$ cat src/rtl/nav_integrator_if.sv
// Jump request channel between the helm logic (master) and nav_integrator (slave).
// Carries the valid/ready handshake, the per-axis destination and the abort request.
interface nav_integrator_if #(
  parameter int K    = 16,
  parameter int AXES = 3
);
  logic              jump_valid;
  logic              jump_ready;
  logic [AXES*K-1:0] jump_target;
  logic              abort;

  modport master (output jump_valid, output jump_target, output abort, input jump_ready);
  modport slave  (input jump_valid, input jump_target, input abort, output jump_ready);
endinterface

$ cat src/rtl/nav_integrator.sv
// Multi-axis saturating position integrator with mode-scaled velocity and a
// charge/cool jump sequencer driven by a valid/ready request channel.
module nav_integrator #(
  parameter int K             = 16,
  parameter int AXES          = 3,
  parameter int CHARGE_CYCLES = 4,
  parameter int COOL_CYCLES   = 2
) (
  input  logic                clk,
  input  logic                rst_n,
  input  logic [3:0]          mode,
  input  logic [AXES*K-1:0]   speed,
  input  logic                zero_pos,
  nav_integrator_if.slave     jump,
  output logic [AXES*K-1:0]   pos,
  output logic [AXES-1:0]     sat,
  output logic                mode_err,
  output logic [1:0]          state,
  output logic                busy
);

  localparam logic [1:0] ST_CRUISE = 2'b00;
  localparam logic [1:0] ST_CHARGE = 2'b01;
  localparam logic [1:0] ST_COOL   = 2'b10;

  localparam int CNT_MAX  = (CHARGE_CYCLES > COOL_CYCLES) ? CHARGE_CYCLES : COOL_CYCLES;
  localparam int CNT_W    = (CNT_MAX > 1) ? $clog2(CNT_MAX) : 1;
  localparam logic [CNT_W-1:0] CHARGE_LOAD = CNT_W'(CHARGE_CYCLES - 1);
  localparam logic [CNT_W-1:0] COOL_LOAD   = CNT_W'((COOL_CYCLES > 0) ? COOL_CYCLES - 1 : 0);

  logic [CNT_W-1:0]  cnt;
  logic [AXES*K-1:0] target;
  logic [AXES*K-1:0] int_pos;
  logic [AXES-1:0]   int_sat;
  logic              vel_en;
  logic [1:0]        shamt;
  logic              mode_bad;
  logic              accept;

  // Handshake status depends on state alone, so there is no input-to-output path.
  assign jump.jump_ready = (state == ST_CRUISE);
  assign busy            = (state != ST_CRUISE);
  assign accept          = jump.jump_valid && jump.jump_ready;

  // NOTE: every variable written in always_comb gets a default first so no latch is inferred.
  always_comb begin
    vel_en   = 1'b0;
    shamt    = 2'd0;
    mode_bad = 1'b0;
    unique case (mode)
      4'b0001: vel_en = 1'b0;
      4'b0010: begin vel_en = 1'b1; shamt = 2'd0; end
      4'b0100: begin vel_en = 1'b1; shamt = 2'd1; end
      4'b1000: begin vel_en = 1'b1; shamt = 2'd2; end
      default: mode_bad = 1'b1;
    endcase
  end

  for (genvar i = 0; i < AXES; i++) begin : g_axis
    logic signed [K-1:0] spd;
    logic signed [K-1:0] shifted;
    logic signed [K-1:0] vel;
    logic signed [K-1:0] cur;
    logic signed [K:0]   sum;
    logic                ovf;

    assign spd = speed[i*K +: K];
    assign cur = pos[i*K +: K];
    // Kept as its own signed expression so >>> stays arithmetic (floor toward -inf).
    assign shifted = spd >>> shamt;
    assign vel     = vel_en ? shifted : '0;
    assign sum     = {cur[K-1], cur} + {vel[K-1], vel};
    assign ovf     = sum[K] ^ sum[K-1];

    assign int_pos[i*K +: K] = !ovf    ? sum[K-1:0] :
                               sum[K]  ? {1'b1, {(K-1){1'b0}}} :
                                         {1'b0, {(K-1){1'b1}}};
    assign int_sat[i] = ovf;
  end

  // NOTE: sequential state is updated with non-blocking assignments only.
  always_ff @(posedge clk or negedge rst_n) begin
    if (!rst_n) begin
      pos      <= '0;
      sat      <= '0;
      mode_err <= 1'b0;
      state    <= ST_CRUISE;
      cnt      <= '0;
      target   <= '0;
    end else begin
      mode_err <= mode_bad;
      if (zero_pos) begin
        pos    <= '0;
        sat    <= '0;
        state  <= ST_CRUISE;
        cnt    <= '0;
        target <= '0;
      end else begin
        unique case (state)
          ST_CRUISE: begin
            pos <= int_pos;
            sat <= int_sat;
            if (accept) begin
              target <= jump.jump_target;
              cnt    <= CHARGE_LOAD;
              state  <= ST_CHARGE;
            end
          end
          ST_CHARGE: begin
            if (jump.abort) begin
              state  <= ST_CRUISE;
              cnt    <= '0;
              target <= '0;
            end else if (cnt == '0) begin
              pos   <= target;
              sat   <= '0;
              cnt   <= COOL_LOAD;
              state <= (COOL_CYCLES == 0) ? ST_CRUISE : ST_COOL;
            end else begin
              cnt <= cnt - 1'b1;
            end
          end
          ST_COOL: begin
            if (cnt == '0) state <= ST_CRUISE;
            else           cnt   <= cnt - 1'b1;
          end
          default: begin
            state <= ST_CRUISE;
            cnt   <= '0;
          end
        endcase
      end
    end
  end

endmodule

$ cat src/flat_wrapper.sv
// flat-port wrapper written by rule: the top's interface ports become plain ports
module nav_integrator_flat 
#(
  parameter int K             = 16,
  parameter int AXES          = 3,
  parameter int CHARGE_CYCLES = 4,
  parameter int COOL_CYCLES   = 2
)
  (clk, rst_n, mode, speed, zero_pos, pos, sat, mode_err, state, busy, jump_jump_valid, jump_jump_target, jump_abort, jump_jump_ready);
  nav_integrator_if #(.K(K), .AXES(AXES)) jump_i ();
  input  logic clk;
  input  logic rst_n;
  input  logic [3:0] mode;
  input  logic [AXES*K-1:0] speed;
  input  logic zero_pos;
  output logic [AXES*K-1:0] pos;
  output logic [AXES-1:0] sat;
  output logic mode_err;
  output logic [1:0] state;
  output logic busy;
  input wire logic [$bits(jump_i.jump_valid)-1:0] jump_jump_valid;
  input wire logic [$bits(jump_i.jump_target)-1:0] jump_jump_target;
  input wire logic [$bits(jump_i.abort)-1:0] jump_abort;
  output wire logic [$bits(jump_i.jump_ready)-1:0] jump_jump_ready;
  assign jump_i.jump_valid = jump_jump_valid;
  assign jump_i.jump_target = jump_jump_target;
  assign jump_i.abort = jump_abort;
  assign jump_jump_ready = jump_i.jump_ready;
  nav_integrator #(.K(K), .AXES(AXES), .CHARGE_CYCLES(CHARGE_CYCLES), .COOL_CYCLES(COOL_CYCLES)) u_core (.clk(clk), .rst_n(rst_n), .mode(mode), .speed(speed), .zero_pos(zero_pos), .jump(jump_i), .pos(pos), .sat(sat), .mode_err(mode_err), .state(state), .busy(busy));
endmodule
$ cat config.mk
export PLATFORM = ihp-sg13g2
export DESIGN_NAME = nav_integrator_flat
export DESIGN_NICKNAME = d
export VERILOG_FILES = /design/src/rtl/nav_integrator_if.sv /design/src/rtl/nav_integrator.sv /design/src/flat_wrapper.sv
export SDC_FILE = /design/constraint.sdc
export NUM_CORES = 1
export LEC_CHECK = 0
export BUFFER_PORTS_ARGS = -buffer_cell sg13g2_buf_4
export CORE_UTILIZATION = 40
export CTS_BUF_LIST = sg13g2_buf_16
export CTS_CLUSTER_DIAMETER = 50
export DETAILED_ROUTE_END_ITERATION = 8
export SLEW_MARGIN = 20
export SYNTH_ARGS = -nofsm -noshare
export SYNTH_HDL_FRONTEND = slang
export SYNTH_SLANG_ARGS = --single-unit
$ cat constraint.sdc
create_clock -name clk -period 5.13 [get_ports clk]
set_input_delay 0.513 -clock clk [delete_from_list [all_inputs] [get_ports clk]]
set_output_delay 0.513 -clock clk [all_outputs]
set_load 0.005 [all_outputs]
==> summary.txt, run 1 <==
STA
  – Final setup fails: 0
  – Slew HR: 83.0%
  – RSZ-0062 raised after global routing: no
  – Final hold violation count: 0
  – Clock Skew: 0.00982 ns
  – Crit path time final: 3.32 ns
  – Setup ws final: 1.81 ns
  – Worst slew pin tran: 0.427 ns
  – Setup_tns: 0 ns
  – Max-slew violations: 0
  – Highest clock rate: 301 MHz
  – Final Cycle Share: 64.8%
  – Max-fanout violation count: 1

Clocking
  – CTS Hold Bufs: 0
  – Post-cts resize count: 0
  – Worst skew pair latency: 0.22 ns
  – Clk buf depth: 2
  – Clk pin slew, worst setup/hold paths: 0.03 ns
  – CTS buffer count: 17
  – Clk sinks: 104
  – Number of post-CTS setup repair buffers: 0
  – CTS tree: done
  – CTS Root Buffer Type: buf_16
  – H-tree depth: 4

Setup path
  – WS Path Type: in2reg
  – Crit path DAT: 3.42 ns
  – Number of cells on the critical path: 19
  – Critical path's largest stage delay: 0.28 ns
  – Startpoint Class: input pin
  – Top delay family on crit path: simple AND/OR/NAND/NOR gates
  – Reg2Reg Depth: 12
  – Crit-path slowest cell: and4_1
  – CP cell instances: buf_4, buf_1, buf_1, buf_1, buf_1, nand3b_1, a21oi_1, o21ai_1, a221oi_1, o21ai_1, and2_1, o21ai_1, and4_1, a221oi_1, nor4_2, nand2_2, buf_1, or3_1, nand4_1
  – Crit path capture type: flop
  – Cell mode on critical path: buf_1
  – Buf/Inv on CP: 6
  – Critical path data required time: 5.23 ns
  – Crit-path max FO: 8

Placement
  – Dpl cell area: 17,600 um^2
  – Placed cells: 1,337
  – PortBufs: 160
  – RePlAce Congestion: 0.535
  – Post-DP HPWL: 32,900 um
  – Pre-CTS setup slack: 1.64 ns

Detailed routing
  – Length of routed wiring on Metal2: 19,100 um
  – Wire length on Metal4: 891 um
  – DRC violation count after routing: 0
  – Wire per inst: 29.0 um
  – DR vias/cell: 6.43
  – Routed via count: 8,752
  – Metal3 routed WL: 19,400 um
  – Final WL: 39,500 um
  – DRT Pass-1 Iters: 4
  – Drt initial violations: 457
  – Antenna Violating Nets Remaining: 0

Power and ir drop
  – Tot Pwr: 2.62 mW
  – Static Leak: 1320 nW
  – VDD IR-drop max: 0.00529 V
  – Pwr dens: 142 nW/um^2

Logic synthesis
  – Post-synthesis register bit count: 104
  – Netlist cell types: 38
  – Synth Net Count: 1,273
  – Register area share after synthesis: 32.7%
  – Mapped Cells: 1,168
  – Synthesis Warnings: 1
  – Synthesized area per cell: 13.4 um^2
  – Synthesized area: 15,600 um^2
  – Ys flop type: dfrbpq_1

Worst hold path
  – Worst hold path class: reg2reg
  – Hold Path Depth: 2

Layout
  – Flip-flop and latch area: 5090 um^2
  – Post-Layout Inst Area: 18,400 um^2
  – Antenna cells: 0
  – Nets@finish: 1,461
  – Fillers: 2,303
  – Area grow syn2layout: 18.0%
  – Non-Filler Instances: 1,362
  – Share of layout cells above drive strength 1: 14.5%
  – Multi-input logic area: 9200 um^2

Flow run
  – Max-cap violations: 0

Floorplanning
  – Die Area: 54,000 um^2
  – Site row count: 51
  – Die Wd: 232 um
  – Tapcell count: 0
  – Core Region: 37,900 um^2
  – Chip height: 232 um
  – I/O pin cnt: 161
  – Initial Util: 41.1%

Global routing
  – Initial antenna violation count: 0
  – Overflow after GRT: 0
  – GRT Util Overall: 9.54%
  – Vias in the first global route: 8,903
  – Largest net degree at the start of global routing: 17
  – First-pass GRT wire length: 60,200 um

Run status
  – Failing checks: fanout limit
  – Status: finished, violations left
==> worst min-delay path, delay by kind of cell, from the launching register on <==
kind               cells  cell delay (ns)
and+or+nand+nor        1             0.04
DFF                    1             0.17
AOI/OAI and AO/OA      1             0.04
==> kinds of logic after synthesis <==
group | after synthesis | synth area share [%]
AO/OA/AOI/OAI | 327 | 21.4
XOR/XNOR | 65 | 6.05
buffers and inverters | 134 | 8.34
flip-flops | 104 | 32.7
multiplexers | 12 | 1.40
AND/OR/NAND/NOR | 526 | 30.2
==> final timing paths <==
path                                      to  slack (ns)         startpoint
max reg2reg                    u_core.pos[0]        2.83      u_core.pos[4]
max                            u_core.pos[0]        1.81            mode[2]
max in group asynchronous  u_core.target[26]        3.44              rst_n
min in group asynchronous  u_core.target[41]        0.50              rst_n
min reg2reg                u_core.target[39]        0.28  u_core.target[39]
min                        u_core.target[39]        0.28  u_core.target[39]
==> metrics by stage <==
step	util (%)	hold WS [ns]
floorplan	-	0.261
global placement	46.4	0.274
detailed placement	46.4	0.277
CTS	48.5	0.284
global route	48.5	0.289
finish	48.5	0.281
==> power breakdown <==
group | total [mW] | internal [mW] | switching (mW)
sequential | 1.33 | 1.25 | 0.0884
clock | 0.740 | 0.483 | 0.256
combinational | 0.545 | 0.261 | 0.283
total | 2.62 | 1.99 | 0.628
==> cell usage after synthesis, types with 3 or more instances <==
master	count	share of area, %
nand3b_1	39	3.2
nor2_1	59	2.7
inv_1	39	1.4
or2_1	22	1.3
nor3_1	13	0.76
buf_2	13	0.76
nand3_1	55	3.2
a21oi_1	71	4.1
a221oi_1	23	2.1
xnor2_1	54	5.0
a21oi_2	5	0.47
nor2_2	3	0.21
dfrbpq_1	104	33
and3_1	25	2.0
nand4_1	21	1.5
nor4_1	5	0.35
o21ai_1	151	8.8
a21o_1	42	3.4
mux2_1	12	1.4
nor2b_1	24	1.4
or3_1	6	0.49
a22oi_1	34	2.4
and2_1	23	1.3
xor2_1	11	1.0
buf_4	9	0.84
buf_8	19	2.9
nand2b_1	22	1.3
and3_2	4	0.33
nand2_1	193	9.0
buf_1	54	2.5
==> routing by layer <==
layer	track usage, %	vias up	part of all wire [%]
Metal1	-	4517	-
Metal2	21.7	4056	49
Metal3	16.9	173	49
Metal4	0.0322	6	2.3
Metal5	0	-	0.081
==> state kept, by name, indices dropped and copies added, names as in the netlist <==
| signal | cells |
|---|---|
| u_core.cnt | 2 |
| u_core.mode_err | 1 |
| u_core.pos | 48 |
| u_core.sat | 3 |
| u_core.target | 48 |
| u_core.state | 2 |
==> area by class of cell <==
cell class              count  share of cell area (%)
clock buffers              17                    4.19
clock inverters             8                   0.237
inverters                  39                    1.15
multi-input cells         930                    50.0
flip-flops and latches    104                    27.7
repair buffers            264                    16.7
==> cells in the final DEF, fill, tap and decap left out, types with 24 or more instances in the layout <==
master    netlist  routed
a21o_1         42      42
a21oi_1        71      71
a22oi_1        34      34
and3_1         25      25
buf_1          54     104
buf_4           9     160
dfrbpq_1      104     104
inv_1          39      47
nand2_1       193     193
nand3_1        55      55
nand3b_1       39      39
nor2_1         59      59
nor2b_1        24      24
o21ai_1       151     151
xnor2_1        54      54
Power figures use the tool's default switching activity.
==> run 2, diff against run 1 <==
==> constraint.sdc (replaced) <==
create_clock -name clk -period 2.75 [get_ports clk]
set_input_delay 0.275 -clock clk [delete_from_list [all_inputs] [get_ports clk]]
set_output_delay 0.275 -clock clk [all_outputs]
set_load 0.005 [all_outputs]
==> summary.txt, run 2 (same netlist as run 1, synthesis figures left out) <==
Clocking
  – Clk pin slew, worst setup/hold paths: 0.03 ns
  – H-tree depth: 4
  – Worst skew pair latency: 0.23 ns
  – Post-cts resize count: 0
  – Number of post-CTS setup repair buffers: 0
  – Clk sinks: 104
  – CTS buffer count: 17
  – Clk buf depth: 2
  – CTS Hold Bufs: 0
  – CTS tree: done
  – CTS Root Buffer Type: buf_16

STA
  – Setup_tns: 0 ns
  – Clock Skew: 0.0184 ns
  – Max-fanout violation count: 1
  – Hold_ws: 0.206 ns
  – Final hold violation count: 0
  – Worst slew pin tran: 0.379 ns
  – Final Cycle Share: 92.7%
  – Slew HR: 84.9%
  – Final setup fails: 0
  – Highest clock rate: 392 MHz
  – Max-slew violations: 0
  – Crit path time final: 2.55 ns

Run status
  – Status: finished, violations left
  – Failing checks: fanout limit

Setup path
  – Crit path DAT: 2.66 ns
  – Crit path capture type: flop
  – Startpoint Class: input pin
  – Crit-path max FO: 8
  – Critical path data required time: 2.86 ns
  – WS Path Type: in2reg

Global routing
  – GRT Util Overall: 9.67%
  – First-pass GRT wire length: 60,800 um
  – Largest net degree at the start of global routing: 17
  – Overflow after GRT: 0
  – Initial antenna violation count: 0
  – Vias in the first global route: 9,110

Placement
  – Dpl cell area: 18,000 um^2
  – PortBufs: 160
  – Placed cells: 1,376
  – RePlAce Congestion: 0.537
  – Post-DP HPWL: 33,400 um

Floorplanning
  – Chip height: 232 um
  – Initial Util: 41.1%
  – Die Area: 54,000 um^2
  – Site row count: 51
  – Core Region: 37,900 um^2
  – Die Wd: 232 um
  – Tapcell count: 0
  – I/O pin cnt: 161

Layout
  – Largest regs: u_core.pos (48), u_core.target (48), u_core.sat (3)
  – Antenna cells: 0
  – Post-Layout Inst Area: 18,800 um^2
  – Fillers: 2,353
  – Non-Filler Instances: 1,403
  – Area grow syn2layout: 20.5%
  – Most common cell after layout, fill and taps aside: nand2_1
  – Fin util: 49.5%
  – Share of layout cells above drive strength 1: 15.5%
  – Nets@finish: 1,502
  – Most frequent cells in the layout: nand2_1, buf_4, o21ai_1

Detailed routing
  – DR vias/cell: 6.32
  – Drt initial violations: 476
  – Wire per inst: 28.4 um
  – Routed via count: 8,872
  – DRC violation count after routing: 0
  – DRT Pass-1 Iters: 5
  – Antenna Violating Nets Remaining: 0
  – Final WL: 39,800 um

Flow run
  – Max-cap violations: 0

Power and ir drop
  – Static Leak: 1290 nW
  – Pwr dens: 260 nW/um^2
  – VDD IR-drop max: 0.0190 V

Worst hold path
  – Worst hold path class: in2reg
==> run 2: changes by cell type in the layout (fill, tap and decap cells not counted), sizes merged <==
| cell | previous run | this run |
|---|---|---|
| buf | 281 | 322 |
==> run 2: per-layer routing <==
metal   vias up  GRT usage, %  wire length [um]
Metal1     4587             -                 -
Metal2     4051          21.9             18800
Metal4        5        0.0885              1400
Metal5        -             0                32
Metal3      229          17.1             19600
==> run 2: per-stage QoR <==
stage          worst slack (ns)  power, mW
4_1_cts                   0.215       4.91
6_report                  0.200       4.89
5_1_grt                 -0.0106       5.09
2_1_floorplan             0.486       3.05
3_3_place_gp             0.0727       3.53
3_5_place_dp            -0.0183       3.54
==> run 2: power by group <==
group | internal [mW] | switching (mW) | total (mW)
clock network | 0.900 | 0.453 | 1.35
logic | 0.503 | 0.540 | 1.04
registers | 2.32 | 0.164 | 2.49
total | 3.73 | 1.16 | 4.89
==> run 2: worst max-delay path, stage by stage <==
cell	delay, ns
buf_4	0.08
buf_1	0.16
nor2b_2	0.10
o21ai_1	0.30
buf_1	0.18
a21o_1	0.12
a21oi_1	0.08
a221oi_1	0.20
a21oi_1	0.15
o21ai_1	0.07
and4_1	0.19
and2_1	0.11
a21oi_2	0.14
buf_8	0.12
buf_1	0.15
a221oi_1	0.16
nand2_1	0.07
==> run 2: layout make-up <==
| type | instances | area [um^2] | share of cell area [%] |
|---|---|---|---|
| Multi-Input combinational cell | 930 | 9200 | 49.0 |
| Clock inverter | 8 | 43.5 | 0.232 |
| Timing Repair Buffer | 305 | 3470 | 18.5 |
| Clock buffer | 17 | 771 | 4.10 |
| Inverter | 39 | 212 | 1.13 |
| Sequential cell | 104 | 5090 | 27.1 |
==> run 2: final timing paths <==
check,to,start,slack (ns),cells past startpoint
max,u_core.pos[38],mode[1],0.20,17
min,u_core.cnt[0],zero_pos,0.21,2
max reg2reg,u_core.pos[8],u_core.pos[3],0.55,12
min reg2reg,u_core.target[1],u_core.target[1],0.28,2
max in group asynchronous,u_core.pos[24],rst_n,1.76,4
min in group asynchronous,u_core.target[41],rst_n,0.28,1
==> run 3, diff against run 2 <==
--- a/config.mk
+++ b/config.mk
@@ -6,8 +6,8 @@
 export NUM_CORES = 1
 export LEC_CHECK = 0
 export BUFFER_PORTS_ARGS = -buffer_cell sg13g2_buf_4
+export CORE_MARGIN = 35
 export CORE_UTILIZATION = 40
-export CTS_BUF_LIST = sg13g2_buf_16
 export CTS_CLUSTER_DIAMETER = 50
 export DETAILED_ROUTE_END_ITERATION = 8
 export SLEW_MARGIN = 20
==> summary.txt, run 3 (same netlist as run 1, synthesis figures left out) <==
Layout
  – Largest regs: u_core.pos (48), u_core.target (48), u_core.sat (3)
  – Fin util: 49.0%
  – Share of layout cells above drive strength 1: 14.9%
  – Nets@finish: 1,491
  – Post-Layout Inst Area: 18,600 um^2
  – Most frequent cells in the layout: nand2_1, buf_4, o21ai_1
  – Antenna cells: 0
  – Most common cell after layout, fill and taps aside: nand2_1
  – Area grow syn2layout: 19.4%

STA
  – Final Cycle Share: 89.2%
  – RSZ-0062 raised after global routing: no
  – Max-fanout violation count: 1
  – Slew HR: 83.8%
  – Final setup fails: 0
  – Setup ws final: 0.298 ns
  – Max-slew violations: 0
  – Clock Skew: 0.00408 ns
  – Crit path time final: 2.45 ns
  – Highest clock rate: 408 MHz
  – Worst slew pin tran: 0.405 ns
  – Setup_tns: 0 ns
  – Final hold violation count: 0

Placement
  – RePlAce Congestion: 0.544
  – Pre-CTS setup slack: 0.0287 ns
  – Dpl cell area: 17,800 um^2
  – PortBufs: 160
  – Post-DP HPWL: 36,600 um

Setup path
  – Startpoint Class: input pin
  – Critical path's largest stage delay: 0.27 ns
  – Crit path capture type: flop
  – Buf/Inv on CP: 4
  – Critical path data required time: 2.93 ns
  – Crit-path max FO: 8
  – WS Path Type: in2reg
  – Crit path DAT: 2.63 ns
  – Top delay family on crit path: compound AO/OA/AOI/OAI gates
  – Crit-path slowest cell: nand3b_1
  – CP cell instances: buf_4, buf_1, buf_1, nand3b_1, a21oi_1, o21ai_1, o21ai_1, a21o_1, a21o_1, nand4_1, nand3b_1, nand4_1, a221oi_1, nand3b_1, buf_2, nand4_1

Floorplanning
  – Tapcell count: 0
  – Core Region: 38,000 um^2
  – I/O pin cnt: 161
  – Site row count: 51
  – Die Area: 71,500 um^2
  – Die Wd: 267 um
  – Chip height: 267 um
  – Initial Util: 41.0%

Clocking
  – H-tree depth: 4
  – Number of post-CTS setup repair buffers: 0
  – Post-cts resize count: 0
  – CTS tree: done
  – CTS Hold Bufs: 0
  – Clk sinks: 104
  – CTS Root Buffer Type: buf_8
  – CTS buffer count: 17
  – Worst skew pair latency: 0.30 ns
  – Clk pin slew, worst setup/hold paths: 0.03 ns
  – Clk buf depth: 2

Power and ir drop
  – Switch Pwr: 1.16 mW
  – Static Leak: 1310 nW
  – Seq pwr share: 51.1%
  – VDD IR-drop max: 0.00906 V
  – Clock share of power: 27.4%
  – P_int: 3.70 mW
  – Comb pwr share: 21.5%
  – Pwr dens: 261 nW/um^2
  – Net Sw Frac: 23.9%

Worst hold path
  – Worst hold path class: in2reg

Global routing
  – GRT Util Overall: 7.71%
  – First-pass GRT wire length: 63,900 um
  – Initial antenna violation count: 0
  – Largest net degree at the start of global routing: 17
  – Overflow after GRT: 0
  – Vias in the first global route: 9,139

Run status
  – Status: finished, violations left
  – Failing checks: fanout limit

Detailed routing
  – DR vias/cell: 6.46
  – Routed via count: 8,992
  – Drt initial violations: 479
  – DRC violation count after routing: 0
  – DRT Pass-1 Iters: 5
  – Antenna Violating Nets Remaining: 0
  – Final WL: 42,900 um
  – Wire per inst: 30.8 um

Flow run
  – Max-cap violations: 0
[run 3: cell types whose count changed in the layout (fill, tap and decap cells not counted)]
| cell | delta |
|---|---|
| buf_4 | +1 |
| buf_2 | -7 |
| buf_1 | -1 |
| buf_8 | -3 |
| buf_16 | -1 |
[run 3: path summary, 6_finish.rpt]
path / from / slack (ns) / end / cells past startpoint
min: jump_jump_target[17] / 0.14 / u_core.target[17] / 3
min reg2reg: u_core.target[18] / 0.28 / u_core.target[18] / 2
max: mode[1] / 0.30 / u_core.pos[32] / 16
min in group asynchronous: rst_n / 0.20 / u_core.pos[18] / 1
max in group asynchronous: rst_n / 1.81 / u_core.target[39] / 4
max reg2reg: u_core.pos[4] / 0.54 / u_core.pos[4] / 12
[run 3: worst min-delay path, delay by kind of cell]
kind | cells | cell delay [ns]
buffers and inverters | 1 | 0.06
AO/OA/AOI/OAI | 1 | 0.04
AND/OR/NAND/NOR | 1 | 0.03
[run 3: metrics by stage]
step           power, mW  std cells  hold slack (ns)
2_1_floorplan       3.05       1168            0.261
3_3_place_gp        3.54       1367            0.274
3_5_place_dp        3.54       1367            0.276
4_1_cts             4.88       1392            0.114
5_1_grt             5.07       1392            0.101
6_report            4.86       1392            0.139
[run 3: final cells by class]
cell class / instances / area [um^2]
timing repair buffer: 294 / 3320
multi-input combinational: 930 / 9200
sequential: 104 / 5090
clock inverter: 8 / 43.5
clock buffer: 17 / 749
inverter: 39 / 212
fill: 2320 / 19400
[run 3: per-layer routing]
metal	wire length, um	global-route usage, %	up-vias
Metal2	20300	17.0	4185
Metal3	21300	13.9	229
Metal4	1270	0.170	2
Metal1	-	-	4576
Metal5	23	0	-
[run 3: power by group through the flow]
stage,Combinational [mW],Sequential (mW),Clock [mW]
2_1_floorplan,0.625,2.43,0
3_3_place_gp,1.03,2.50,0
3_5_place_dp,1.04,2.50,0
4_1_cts,1.05,2.48,1.35
5_1_grt,1.15,2.51,1.41
6_report,1.05,2.48,1.33
